## src/rtl/pc_pkg.sv

```systemverilog
// Shared definitions for the program-counter unit: next-PC mode encodings
// and the type of the sel field.
package pc_pkg;

    typedef enum logic [1:0] {
        PC_SEQ    = 2'b00,
        PC_BRANCH = 2'b01,
        PC_CALL   = 2'b10,
        PC_RET    = 2'b11
    } pc_sel_e;

endpackage

```

## src/rtl/pc_unit_ras_stack.sv

```systemverilog
// ras_stack: circular return-address stack with a top pointer and a count.
// Ports: clk, reset, push, pop, push_data, pop_data (current top), count,
// full, empty. A push while full overwrites the oldest entry.
module ras_stack #(
    parameter int W     = 32,
    parameter int DEPTH = 4
) (
    input  logic                       clk,
    input  logic                       reset,
    input  logic                       push,
    input  logic                       pop,
    input  logic [W-1:0]               push_data,
    output logic [W-1:0]               pop_data,
    output logic [$clog2(DEPTH+1)-1:0] count,
    output logic                       full,
    output logic                       empty
);

    localparam int PW = (DEPTH > 1) ? $clog2(DEPTH) : 1;
    localparam int CW = $clog2(DEPTH + 1);
    localparam logic [PW-1:0] LAST = PW'(DEPTH - 1);
    localparam logic [CW-1:0] MAXC = CW'(DEPTH);

    logic [W-1:0]  mem [DEPTH];
    logic [PW-1:0] ptr;
    logic [PW-1:0] ptr_inc;
    logic [PW-1:0] ptr_dec;

    // ptr is the next free slot; when full it points at the oldest entry,
    // so a push there overwrites it.
    always_comb begin
        ptr_inc = (ptr == LAST) ? '0 : ptr + 1'b1;
        ptr_dec = (ptr == '0) ? LAST : ptr - 1'b1;
    end

    assign full     = (count == MAXC);
    assign empty    = (count == '0);
    assign pop_data = mem[ptr_dec];

    always_ff @(posedge clk) begin
        if (reset) begin
            ptr   <= '0;
            count <= '0;
        end else if (push) begin
            ptr <= ptr_inc;
            if (!full)
                count <= count + 1'b1;
        end else if (pop && !empty) begin
            ptr   <= ptr_dec;
            count <= count - 1'b1;
        end
    end

    // Entry contents need no reset.
    always_ff @(posedge clk) begin
        if (!reset && push)
            mem[ptr] <= push_data;
    end

endmodule

```

## src/rtl/pc_unit.sv

```systemverilog
// pc_unit: program counter with SEQ/BRANCH/CALL/RET next-PC selection and a
// circular return-address stack. Ports: clk, reset, pc_write, sel, target,
// pc, ras_count, ras_overflow, ras_underflow; with PC_ALIGN_CHECK_EN
// defined also misalign_err (misaligned target/return address, pc held).
module pc_unit
    import pc_pkg::*;
#(
    parameter int ADDR_W    = 32,
    parameter int RESET_VEC = 107,
    parameter int STEP      = 1,
    parameter int RAS_DEPTH = 4
) (
    input  logic                           clk,
    input  logic                           reset,
    input  logic                           pc_write,
    input  logic [1:0]                     sel,
    input  logic [ADDR_W-1:0]              target,
    output logic [ADDR_W-1:0]              pc,
    output logic [$clog2(RAS_DEPTH+1)-1:0] ras_count,
    output logic                           ras_overflow,
    output logic                           ras_underflow
`ifdef PC_ALIGN_CHECK_EN
    ,
    output logic                           misalign_err
`endif
);

    localparam logic [ADDR_W-1:0] INC = ADDR_W'(STEP);
    localparam logic [ADDR_W-1:0] RST = ADDR_W'(RESET_VEC);

    logic [ADDR_W-1:0] pc_next;
    logic [ADDR_W-1:0] pc_seq;
    logic [ADDR_W-1:0] pop_data;
    logic              push;
    logic              pop;
    logic              full;
    logic              empty;
    logic              ovf_next;
    logic              unf_next;
    logic              mis_next;
    logic              tgt_ok;
    logic              ret_ok;

    assign pc_seq = pc + INC;

`ifdef PC_ALIGN_CHECK_EN
    localparam logic [ADDR_W-1:0] MASK = ADDR_W'(STEP - 1);
    assign tgt_ok = ((target & MASK) == '0);
    assign ret_ok = ((pop_data & MASK) == '0);
`else
    assign tgt_ok = 1'b1;
    assign ret_ok = 1'b1;
`endif

    always_comb begin
        pc_next  = pc;
        push     = 1'b0;
        pop      = 1'b0;
        ovf_next = 1'b0;
        unf_next = 1'b0;
        mis_next = 1'b0;
        if (pc_write) begin
            unique case (sel)
                PC_SEQ: pc_next = pc_seq;
                PC_BRANCH: begin
                    if (tgt_ok) pc_next = target;
                    else        mis_next = 1'b1;
                end
                PC_CALL: begin
                    if (tgt_ok) begin
                        pc_next  = target;
                        push     = 1'b1;
                        ovf_next = full;
                    end else begin
                        mis_next = 1'b1;
                    end
                end
                PC_RET: begin
                    // An empty stack degrades RET to a sequential step.
                    if (empty) begin
                        pc_next  = pc_seq;
                        unf_next = 1'b1;
                    end else if (ret_ok) begin
                        pc_next = pop_data;
                        pop     = 1'b1;
                    end else begin
                        mis_next = 1'b1;
                    end
                end
                default: pc_next = pc;
            endcase
        end
    end

    always_ff @(posedge clk) begin
        if (reset) begin
            pc            <= RST;
            ras_overflow  <= 1'b0;
            ras_underflow <= 1'b0;
        end else begin
            pc            <= pc_next;
            ras_overflow  <= ovf_next;
            ras_underflow <= unf_next;
        end
    end

`ifdef PC_ALIGN_CHECK_EN
    always_ff @(posedge clk) begin
        if (reset) misalign_err <= 1'b0;
        else       misalign_err <= mis_next;
    end
`else
    logic unused_mis;
    assign unused_mis = mis_next;
`endif

    ras_stack #(
        .W     (ADDR_W),
        .DEPTH (RAS_DEPTH)
    ) u_ras (
        .clk       (clk),
        .reset     (reset),
        .push      (push),
        .pop       (pop),
        .push_data (pc_seq),
        .pop_data  (pop_data),
        .count     (ras_count),
        .full      (full),
        .empty     (empty)
    );

endmodule
```

## config.mk

```make
export PLATFORM = asap7
export DESIGN_NAME = pc_unit
export DESIGN_NICKNAME = d
export VERILOG_FILES = /design/src/rtl/pc_pkg.sv /design/src/rtl/pc_unit_ras_stack.sv /design/src/rtl/pc_unit.sv
export SDC_FILE = /design/constraint.sdc
export NUM_CORES = 1
export LEC_CHECK = 0
export BUFFER_PORTS_ARGS = -buffer_cell BUFx2_ASAP7_75t_R
export CORE_MARGIN = 1
export CORE_UTILIZATION = 35
export CORNER = BC
export CTS_CLUSTER_DIAMETER = 15
export DETAILED_ROUTE_END_ITERATION = 12
export SLEW_MARGIN = 20
export SYNTH_ARGS = -nofsm -noshare
export SYNTH_HDL_FRONTEND = slang
export SYNTH_SLANG_ARGS = --single-unit
```

## constraint.sdc

```tcl
# times in ps, capacitances in fF
create_clock -name clk -period 586 [get_ports clk]
set_input_delay 87.9 -clock clk [delete_from_list [all_inputs] [get_ports clk]]
set_output_delay 87.9 -clock clk [all_outputs]
set_load 0.5 [all_outputs]
```

==> flow_summary.json, run 1 <==
{
  "reg2reg_to": "u_ras.mem[1][22]$_DFFE_PP_",
  "clock-sinks": 167,
  "holdWs_ps": 44.5,
  "syn_to_final_growth_pct": 7.78,
  "antenna_cells": 0,
  "timing.final.ws_setup_ps": 259,
  "grt_pass1_wl_um": 4930,
  "synth_async_sr_flop_share_pct": 0,
  "ios": 74,
  "drive_gt1_share_pct": 39.0,
  "cts_made_buffers": 17,
  "path_clk_slew_ps": 14,
  "clock_skew_ps": 4.81,
  "setup.worst_path.end_class": "register",
  "worst_pin_slew_ps": 239,
  "wire_per_inst_um": 2.65,
  "num_rows": 72,
  "swShare_pct": 27.0,
  "worstRegToRegCells": 4,
  "drt_iter0_drc": 222,
  "fp.dieH_um": 21.7,
  "slew_headroom_pct": 25.4,
  "vias_per_cell": 7.95,
  "drc": 0,
  "hold_buffers": 0,
  "core_sq_um": 382,
  "p_comb_share_pct": 22.1,
  "dp_slack_ps": 207,
  "overflow": 0,
  "r2r_start": "u_ras.ptr[0]$_SDFFE_PP0P_",
  "ys_seq_elements": 167,
  "holdCritStartpoint": "u_ras.mem[0][12]$_DFFE_PP_",
  "grt.total_usage_pct": 8.33,
  "clkLatencyLatePin_ps": 65,
  "holdPathStages": 2,
  "placed_cell_area_sq_um": 140,
  "ff2ff_setup_slack_ps": 259,
  "nets": 1123,
  "cp-start-kind": "register",
  "gp_congestion": 0.552,
  "cts_root_buf": "BUFx4",
  "hold_path_class": "register to register",
  "fin_crit_sh_pct": 55.8,
  "grt_setup_unrepaired": "no",
  "status": "finished clean",
  "vias": 9881,
  "crit_type": "register to register",
  "postRouteAntennaNets": 0,
  "synth_area_sq_um": 136,
  "fp.dieArea_sq_um": 471,
  "seqPwrFrac_pct": 44.7,
  "grt_pass1_vias": 8486,
  "final_area_sq_um": 147,
  "power.switching_uw": 369,
  "die_width_um": 21.7,
  "first_pass_iters": 4,
  "avgSynthCellArea_sq_um": 0.127,
  "crit_required_ps": 639,
  "tritoncts": "done",
  "p_leak_uw": 0.0942,
  "synth_warnings": 1,
  "intPower_uw": 997,
  "drv_slew": 0,
  "routed_wl_um": 3300,
  "ys_seq_area_share_pct": 35.8,
  "p_per_area_nw_per_um2": 9320,
  "hold_viol_final": 0,
  "synth_ff_type": "DFFHQNx1",
  "finalSetupViolCount": 0,
  "postCtsSetupBuffers": 0,
  "cp.arrival_ps": 380,
  "clockBufferDepth": 2,
  "numPortBuffers": 73,
  "cap_violations": 0,
  "fmax_mhz": 3060,
  "irDropWorstVdd_mv": 3.25,
  "ys_types": 32,
  "postSynthCellCount": 1073,
  "synthesis.nets": 1110,
  "grt_max_degree": 65,
  "crit_start": "u_ras.ptr[0]$_SDFFE_PP0P_",
  "clock_power_share_pct": 33.2,
  "fin_crit_ps": 327,
  "hold-path-endpoint": "u_ras.mem[0][12]$_DFFE_PP_",
  "dpl.hpwl_um": 2080,
  "critical_path_peak_fanout": 64,
  "h-tree-depth": 4,
  "start_util_pct": 35.6,
  "fin_setup_tns_ps": 0,
  "ctsResizeCount": 0
}
==> critical path, cell delays in order (launching register included) <==
cell and delay [ps]:
DFFHQNx2 70, BUFx3 47, OR4x2 116, NAND2x1 29, OA21x2 19
==> state kept, by name (all words and copies together), names as in the netlist <==
| name | flops |
|---|---|
| u_ras.count | 3 |
| u_ras.ptr | 2 |
| ras_overflow | 1 |
| pc | 32 |
| u_ras.mem | 128 |
| ras_underflow | 1 |
==> cell families after synthesis <==
group | Yosys count | synth area share, %
flops | 167 | 35.8
xor+xnor | 22 | 2.62
compound gates | 361 | 30.9
simple gates | 338 | 22.7
buf+inv | 185 | 7.95
==> Yosys cell counts (5+ instances only) <==
library cell / instances / share of area, %
AND2x2: 27 / 1.7
AND3x1: 14 / 0.90
AND4x1: 7 / 0.53
AO211x2: 5 / 0.86
AO21x1: 75 / 4.8
AO221x1: 16 / 1.7
AOI221x1: 6 / 0.90
BUFx2: 83 / 4.4
DFFHQNx1: 167 / 36
INVx1: 98 / 3.2
NAND2x1: 159 / 10
NOR2x1: 27 / 1.7
NOR3x1: 5 / 0.59
OA211x2: 70 / 6.0
OA21x2: 138 / 10
OA31x2: 22 / 3.5
OAI21x1: 20 / 1.7
OR2x2: 26 / 1.7
OR3x1: 34 / 2.2
OR4x1: 29 / 2.2
OR5x1: 6 / 0.51
XNOR2x2: 18 / 2.1
==> area by class of cell <==
cell class                 count  area [sq um]
tap                          144          4.20
timing repair buffer          81          6.49
clock inverter                 4         0.642
fill                        1856           236
multi-input combinational    721          76.5
inverter                      98          4.29
sequential                   167          48.7
clock buffer                  28          5.72
==> cell usage in the layout, fill, tap and decap left out, drive strengths merged, types with 30 or more instances in the layout <==
| cell type | instances |
|---|---|
| DFFHQN | 167 |
| NAND2 | 159 |
| OA21 | 138 |
| BUF | 109 |
| INV | 101 |
| AO21 | 75 |
| OA211 | 70 |
| OR3 | 34 |
| OR4 | 30 |
==> metal layers <==
| layer | vias up | part of all wire, % | GRT usage, % | wire length (um) |
|---|---|---|---|---|
| M1 | 3726 | - | - | - |
| M2 | 5573 | 43 | 20.8 | 1420 |
| M5 | 0 | 2.1 | 1.80 | 70 |
| M7 | - | 0 | 0 | 0 |
| M6 | 0 | 0 | 0 | 0 |
| M3 | 521 | 46 | 15.7 | 1520 |
| M4 | 61 | 8.7 | 2.35 | 288 |
==> power by group through the flow <==
stage	clock network, uW	registers, uW	logic, uW
6_report	454	610	302
5_1_grt	470	614	316
4_1_cts	456	611	301
3_5_place_dp	0	624	300
3_3_place_gp	0	625	298
2_1_floorplan	0	614	271
==> per-stage QoR <==
stage                     util (%)  cells  total power (uW)
final                         38.4   1243              1370
after global routing          38.4   1243              1400
after CTS                     38.2   1241              1370
after detailed placement      36.5   1209               924
after global placement        36.5   1209               923
after floorplan                  -   1073               885
==> worst max-delay path by stage <==
stage                            endpoint  depth (start not counted)
6_report       u_ras.mem[1][22]$_DFFE_PP_                          4
3_5_place_dp   u_ras.mem[3][17]$_DFFE_PP_                          6
2_1_floorplan   u_ras.mem[1][9]$_DFFE_PP_                          8
4_1_cts        u_ras.mem[3][17]$_DFFE_PP_                          4
3_3_place_gp   u_ras.mem[3][16]$_DFFE_PP_                          6
5_1_grt        u_ras.mem[1][17]$_DFFE_PP_                          4
No activity file was read; power rests on OpenSTA's default activity.
==> run 2, diff against run 1 <==
clock period = 270 ps   (was 586 ps; I/O delays follow)
==> flow_summary.json, run 2 (same netlist as run 1, synthesis figures left out) <==
{
  "status": "finished clean",
  "finalSetupViolCount": 0,
  "tritoncts": "done",
  "clock-sinks": 167,
  "fin_setup_tns_ps": 0,
  "p_leak_uw": 0.0974,
  "reg_top3": "u_ras.mem x128, pc x32, u_ras.count x3",
  "clockBufferDepth": 2,
  "syn_to_final_growth_pct": 10.1,
  "drt_iter0_drc": 217,
  "routed_wl_um": 3380,
  "worst_pin_slew_ps": 107,
  "fmax_mhz": 4090,
  "die_width_um": 21.7,
  "grt_pass1_wl_um": 5000,
  "p_per_area_nw_per_um2": 19700,
  "layout_common_cells": "DFFHQNx1, NAND2x1, OA21x2",
  "clkLatencyLatePin_ps": 68,
  "grt_pass1_vias": 8555,
  "drc": 0,
  "path_clk_slew_ps": 14,
  "utilization_pct": 39.2,
  "placed_cell_area_sq_um": 143,
  "grt_max_degree": 65,
  "overflow": 0,
  "vias_per_cell": 7.83,
  "ios": 74,
  "clock_skew_ps": 7.11,
  "power.total_uw": 2940,
  "fin_crit_sh_pct": 90.5,
  "cp-start-kind": "register",
  "layout_commonest_cell": "DFFHQNx1",
  "antenna_cells": 0,
  "slew_headroom_pct": 66.4,
  "first_pass_iters": 4,
  "fp.dieH_um": 21.7,
  "grt_setup_unrepaired": "no",
  "crit_type": "register to register",
  "h-tree-depth": 4,
  "vias": 9998,
  "cts_made_buffers": 17,
  "nets": 1157,
  "cap_violations": 0,
  "cts_root_buf": "BUFx4",
  "critical_path_peak_fanout": 7,
  "drv_slew": 0,
  "wire_per_inst_um": 2.64,
  "start_util_pct": 35.6,
  "num_rows": 72,
  "drive_gt1_share_pct": 40.9,
  "crit_required_ps": 330,
  "cp.arrival_ps": 305,
  "setup.worst_path.end_class": "register",
  "postCtsSetupBuffers": 0,
  "grt.total_usage_pct": 8.54,
  "fp.dieArea_sq_um": 471,
  "hold_path_class": "input port to register",
  "gp_congestion": 0.568,
  "dpl.hpwl_um": 2300,
  "core_sq_um": 382,
  "hold_viol_final": 0,
  "largest_reg_flops": 128,
  "irDropWorstVdd_mv": 7.04,
  "numPortBuffers": 73,
  "final_area_sq_um": 150,
  "postRouteAntennaNets": 0,
  "top_register": "u_ras.mem",
  "fin_crit_ps": 244
}
run 2: cell count changes in the layout (fill, tap and decap cells not counted):
cell,delta
BUFx3,+23
BUFx6f,+10
INVx6,+3
BUFx16f,-2
CKINVDCx6p67,+2
BUFx12,-1
BUFx24,-1
BUFx4f,-1
INVx5,+1
run 2: through the flow:
stage | hold WS (ps) | setup WS (ps) | cells
finish | 2.05 | 25.8 | 1277
global route | 0.0363 | 9.04 | 1277
CTS | 2.71 | 31.1 | 1277
detailed placement | 44.1 | 28.5 | 1242
global placement | 43.6 | 31.2 | 1242
floorplan | 42.9 | 39.3 | 1073
run 2: worst max-delay path, stage by stage (launching register included):
cell and delay (ps):
DFFHQNx1 49, OR4x1 42, OR5x1 57, OR4x1 42, XNOR2x1 24, OA21x2 20
run 2: repair_timing:
item,in CTS,in global routing
hold buffers,3,0
resized for setup,0,0
endpoints found under the hold margin,3,0
run 2: path summary, 6_finish.rpt:
| check | depth (start not counted) | slack (ps) | to | start |
|---|---|---|---|---|
| worst max-delay path | 5 | 26 | u_ras.mem[2][31]$_DFFE_PP_ | pc[19]$_SDFFE_PP0P_ |
| worst max register to register | 5 | 26 | u_ras.mem[2][31]$_DFFE_PP_ | pc[19]$_SDFFE_PP0P_ |
| worst min-delay path | 2 | 2 | pc[15]$_SDFFE_PP0P_ | reset |
| worst min register to register | 2 | 45 | u_ras.mem[2][27]$_DFFE_PP_ | u_ras.mem[2][27]$_DFFE_PP_ |
run 2: area by class of cell:
type | count | area [sq um]
clock buffers | 22 | 4.71
clock inverters | 10 | 1.79
fillers | 1818 | 232
inverters | 98 | 4.29
multi-input cells | 721 | 76.5
flip-flops and latches | 167 | 48.7
well taps | 144 | 4.20
repair buffers | 115 | 9.54
run 2: where the power goes:
group / internal, uW / total [uW] / switching (uW)
sequential: 1190 / 1320 / 126
combinational: 380 / 676 / 295
clock: 526 / 952 / 426
total: 2100 / 2940 / 848
run 2: layer usage:
metal / GRT usage [%] / wire, um / vias up
M1: - / - / 3795
M2: 21.1 / 1420 / 5614
M4: 2.33 / 296 / 64
M3: 16.3 / 1590 / 525
M6: 0 / 0 / 0
M5: 1.85 / 67 / 0
M7: 0 / 0 / -
==> run 3, diff against run 2 <==
clock period = 221 ps   (was 270 ps; I/O delays follow)
==> flow_summary.json, run 3 (same netlist as run 1, synthesis figures left out) <==
{
  "path_buf_inv": 1,
  "dpl.hpwl_um": 2390,
  "cts_root_buf": "BUFx4",
  "clock_power_share_pct": 33.5,
  "ios": 74,
  "vias": 10200,
  "drt_iter0_drc": 193,
  "crit_start": "pc[1]$_SDFFE_PP1P_",
  "postRouteAntennaNets": 0,
  "postCtsSetupBuffers": 0,
  "status": "finished clean",
  "fp.dieH_um": 21.7,
  "h-tree-depth": 4,
  "intPower_uw": 2720,
  "gp_congestion": 0.568,
  "layout.cells.non_filler": 1338,
  "top_register": "u_ras.mem",
  "core_sq_um": 382,
  "cpMostUsedCell": "OR4x1",
  "slew_headroom_pct": 76.5,
  "dp.cells": 1297,
  "fin_crit_sh_pct": 99.4,
  "ff2ff_setup_slack_ps": 1,
  "antenna_cells": 0,
  "path_clk_slew_ps": 13,
  "tritoncts": "done",
  "grt_pass1_vias": 8909,
  "worstPathCellList": "OR5x2 > OR4x1 > BUFx3 > OR4x1 > OA211x2 > OA21x2",
  "wire_per_inst_um": 2.50,
  "critPathMaxStageDelay_ps": 49,
  "crit_path_top_delay_cell": "OR5x2",
  "critical_path.top_delay_family": "simple AND/OR/NAND/NOR gates",
  "fp.dieArea_sq_um": 471,
  "swShare_pct": 27.0,
  "critical_path_peak_fanout": 6,
  "grt.total_usage_pct": 8.54,
  "vias_per_cell": 7.61,
  "seqPwrFrac_pct": 42.9,
  "cp.arrival_ps": 279,
  "holdCritStartpoint": "target[15]",
  "finalSetupViolCount": 0,
  "layout_commonest_cell": "DFFHQNx1",
  "overflow": 0,
  "die_width_um": 21.7,
  "setup.worst_path.end_class": "register",
  "nets": 1218,
  "cp-start-kind": "register",
  "clock_skew_ps": 4.72,
  "grt_pass1_wl_um": 5030,
  "drc": 0,
  "clkLatencyLatePin_ps": 65,
  "num_rows": 72,
  "p_comb_share_pct": 23.7,
  "crit_required_ps": 280,
  "p_per_area_nw_per_um2": 23800,
  "cts_made_buffers": 17,
  "grt_setup_unrepaired": "yes",
  "hold_path_class": "input port to register",
  "fin_crit_ps": 220,
  "dp_slack_ps": 1.39,
  "timing.final.ws_setup_ps": 1.40,
  "r2r_start": "pc[1]$_SDFFE_PP1P_",
  "layout_common_cells": "DFFHQNx1, NAND2x1, OA21x2",
  "reg_top3": "u_ras.mem x128, pc x32, u_ras.count x3",
  "crit_type": "register to register",
  "drv_slew": 0,
  "worst_pin_slew_ps": 75.3,
  "fmax_mhz": 4550,
  "power.switching_uw": 1010,
  "drive_gt1_share_pct": 44.1,
  "p_leak_uw": 0.106,
  "numPortBuffers": 73,
  "clockBufferDepth": 2,
  "largest_reg_flops": 128,
  "cap_violations": 0,
  "clock-sinks": 167,
  "grt_max_degree": 61,
  "first_pass_iters": 4,
  "irDropWorstVdd_mv": 10.9,
  "start_util_pct": 35.6,
  "routed_wl_um": 3350,
  "hold_viol_final": 0,
  "syn_to_final_growth_pct": 15.1
}
[run 3: cell types whose count changed in the layout (fill, tap and decap cells not counted), sizes merged]
cell | previous run | this run
BUF | 137 | 201
INV | 105 | 103
CKINVDC | 3 | 2
[run 3: cell type report]
type,instances,area (sq um)
Fill cell,1834,226
Multi-Input combinational cell,721,76.5
Tap cell,144,4.20
Inverter,98,4.30
Clock buffer,25,5.73
Clock inverter,7,1.12
Sequential cell,167,48.7
Timing Repair Buffer,176,15.8
[run 3: layer usage]
| metal | track usage [%] | routed length (um) | vias to the layer above | share of wire [%] |
|---|---|---|---|---|
| M1 | - | - | 3917 | - |
| M2 | 20.0 | 1390 | 5725 | 42 |
| M3 | 17.2 | 1630 | 484 | 49 |
| M4 | 1.96 | 246 | 62 | 7.4 |
| M5 | 2.31 | 78 | 0 | 2.3 |
| M6 | 0 | 0 | 0 | 0 |
| M7 | 0 | 0 | - | 0 |
[run 3: path summary, 6_finish.rpt]
path	to	cells past startpoint
worst max-delay path	pc[30]$_SDFFE_PP0P_	6
worst min-delay path	pc[15]$_SDFFE_PP0P_	4
worst max register to register	pc[30]$_SDFFE_PP0P_	6
worst min register to register	u_ras.mem[2][27]$_DFFE_PP_	2
[run 3: power by group through the flow]
stage / Sequential, uW / Combinational (uW) / Clock [uW]
floorplan: 1630 / 718 / 0
global placement: 1630 / 870 / 0
detailed placement: 1630 / 873 / 0
CTS: 1600 / 881 / 1260
global route: 1610 / 923 / 1290
finish: 1600 / 882 / 1250
[run 3: metrics by stage]
stage               TNS [ps]  area, sq um  utilization (%)  hold WS (ps)  power (uW)
CTS                        0          156             40.9         0.314        3740
global route           -14.1          156             40.9         0.149        3820
floorplan              -10.4          136                -          40.9        2350
global placement           0          149             39.0          44.0        2500
detailed placement         0          149             39.0          44.0        2510
finish                     0          156             40.9          4.98        3730
[run 3: what timing repair did]
item	4_1_cts	5_1_grt
resized for setup	0	2
endpoints found under the setup margin	0	30
endpoints found under the hold margin	10	1
hold buffers	8	1
[run 3: worst register-to-register path, stage delays in order, from the launching register on]
cell and delay, ps:
DFFHQNx1 38, OR5x2 49, OR4x1 41, BUFx3 22, OR4x1 22, OA211x2 26, OA21x2 17
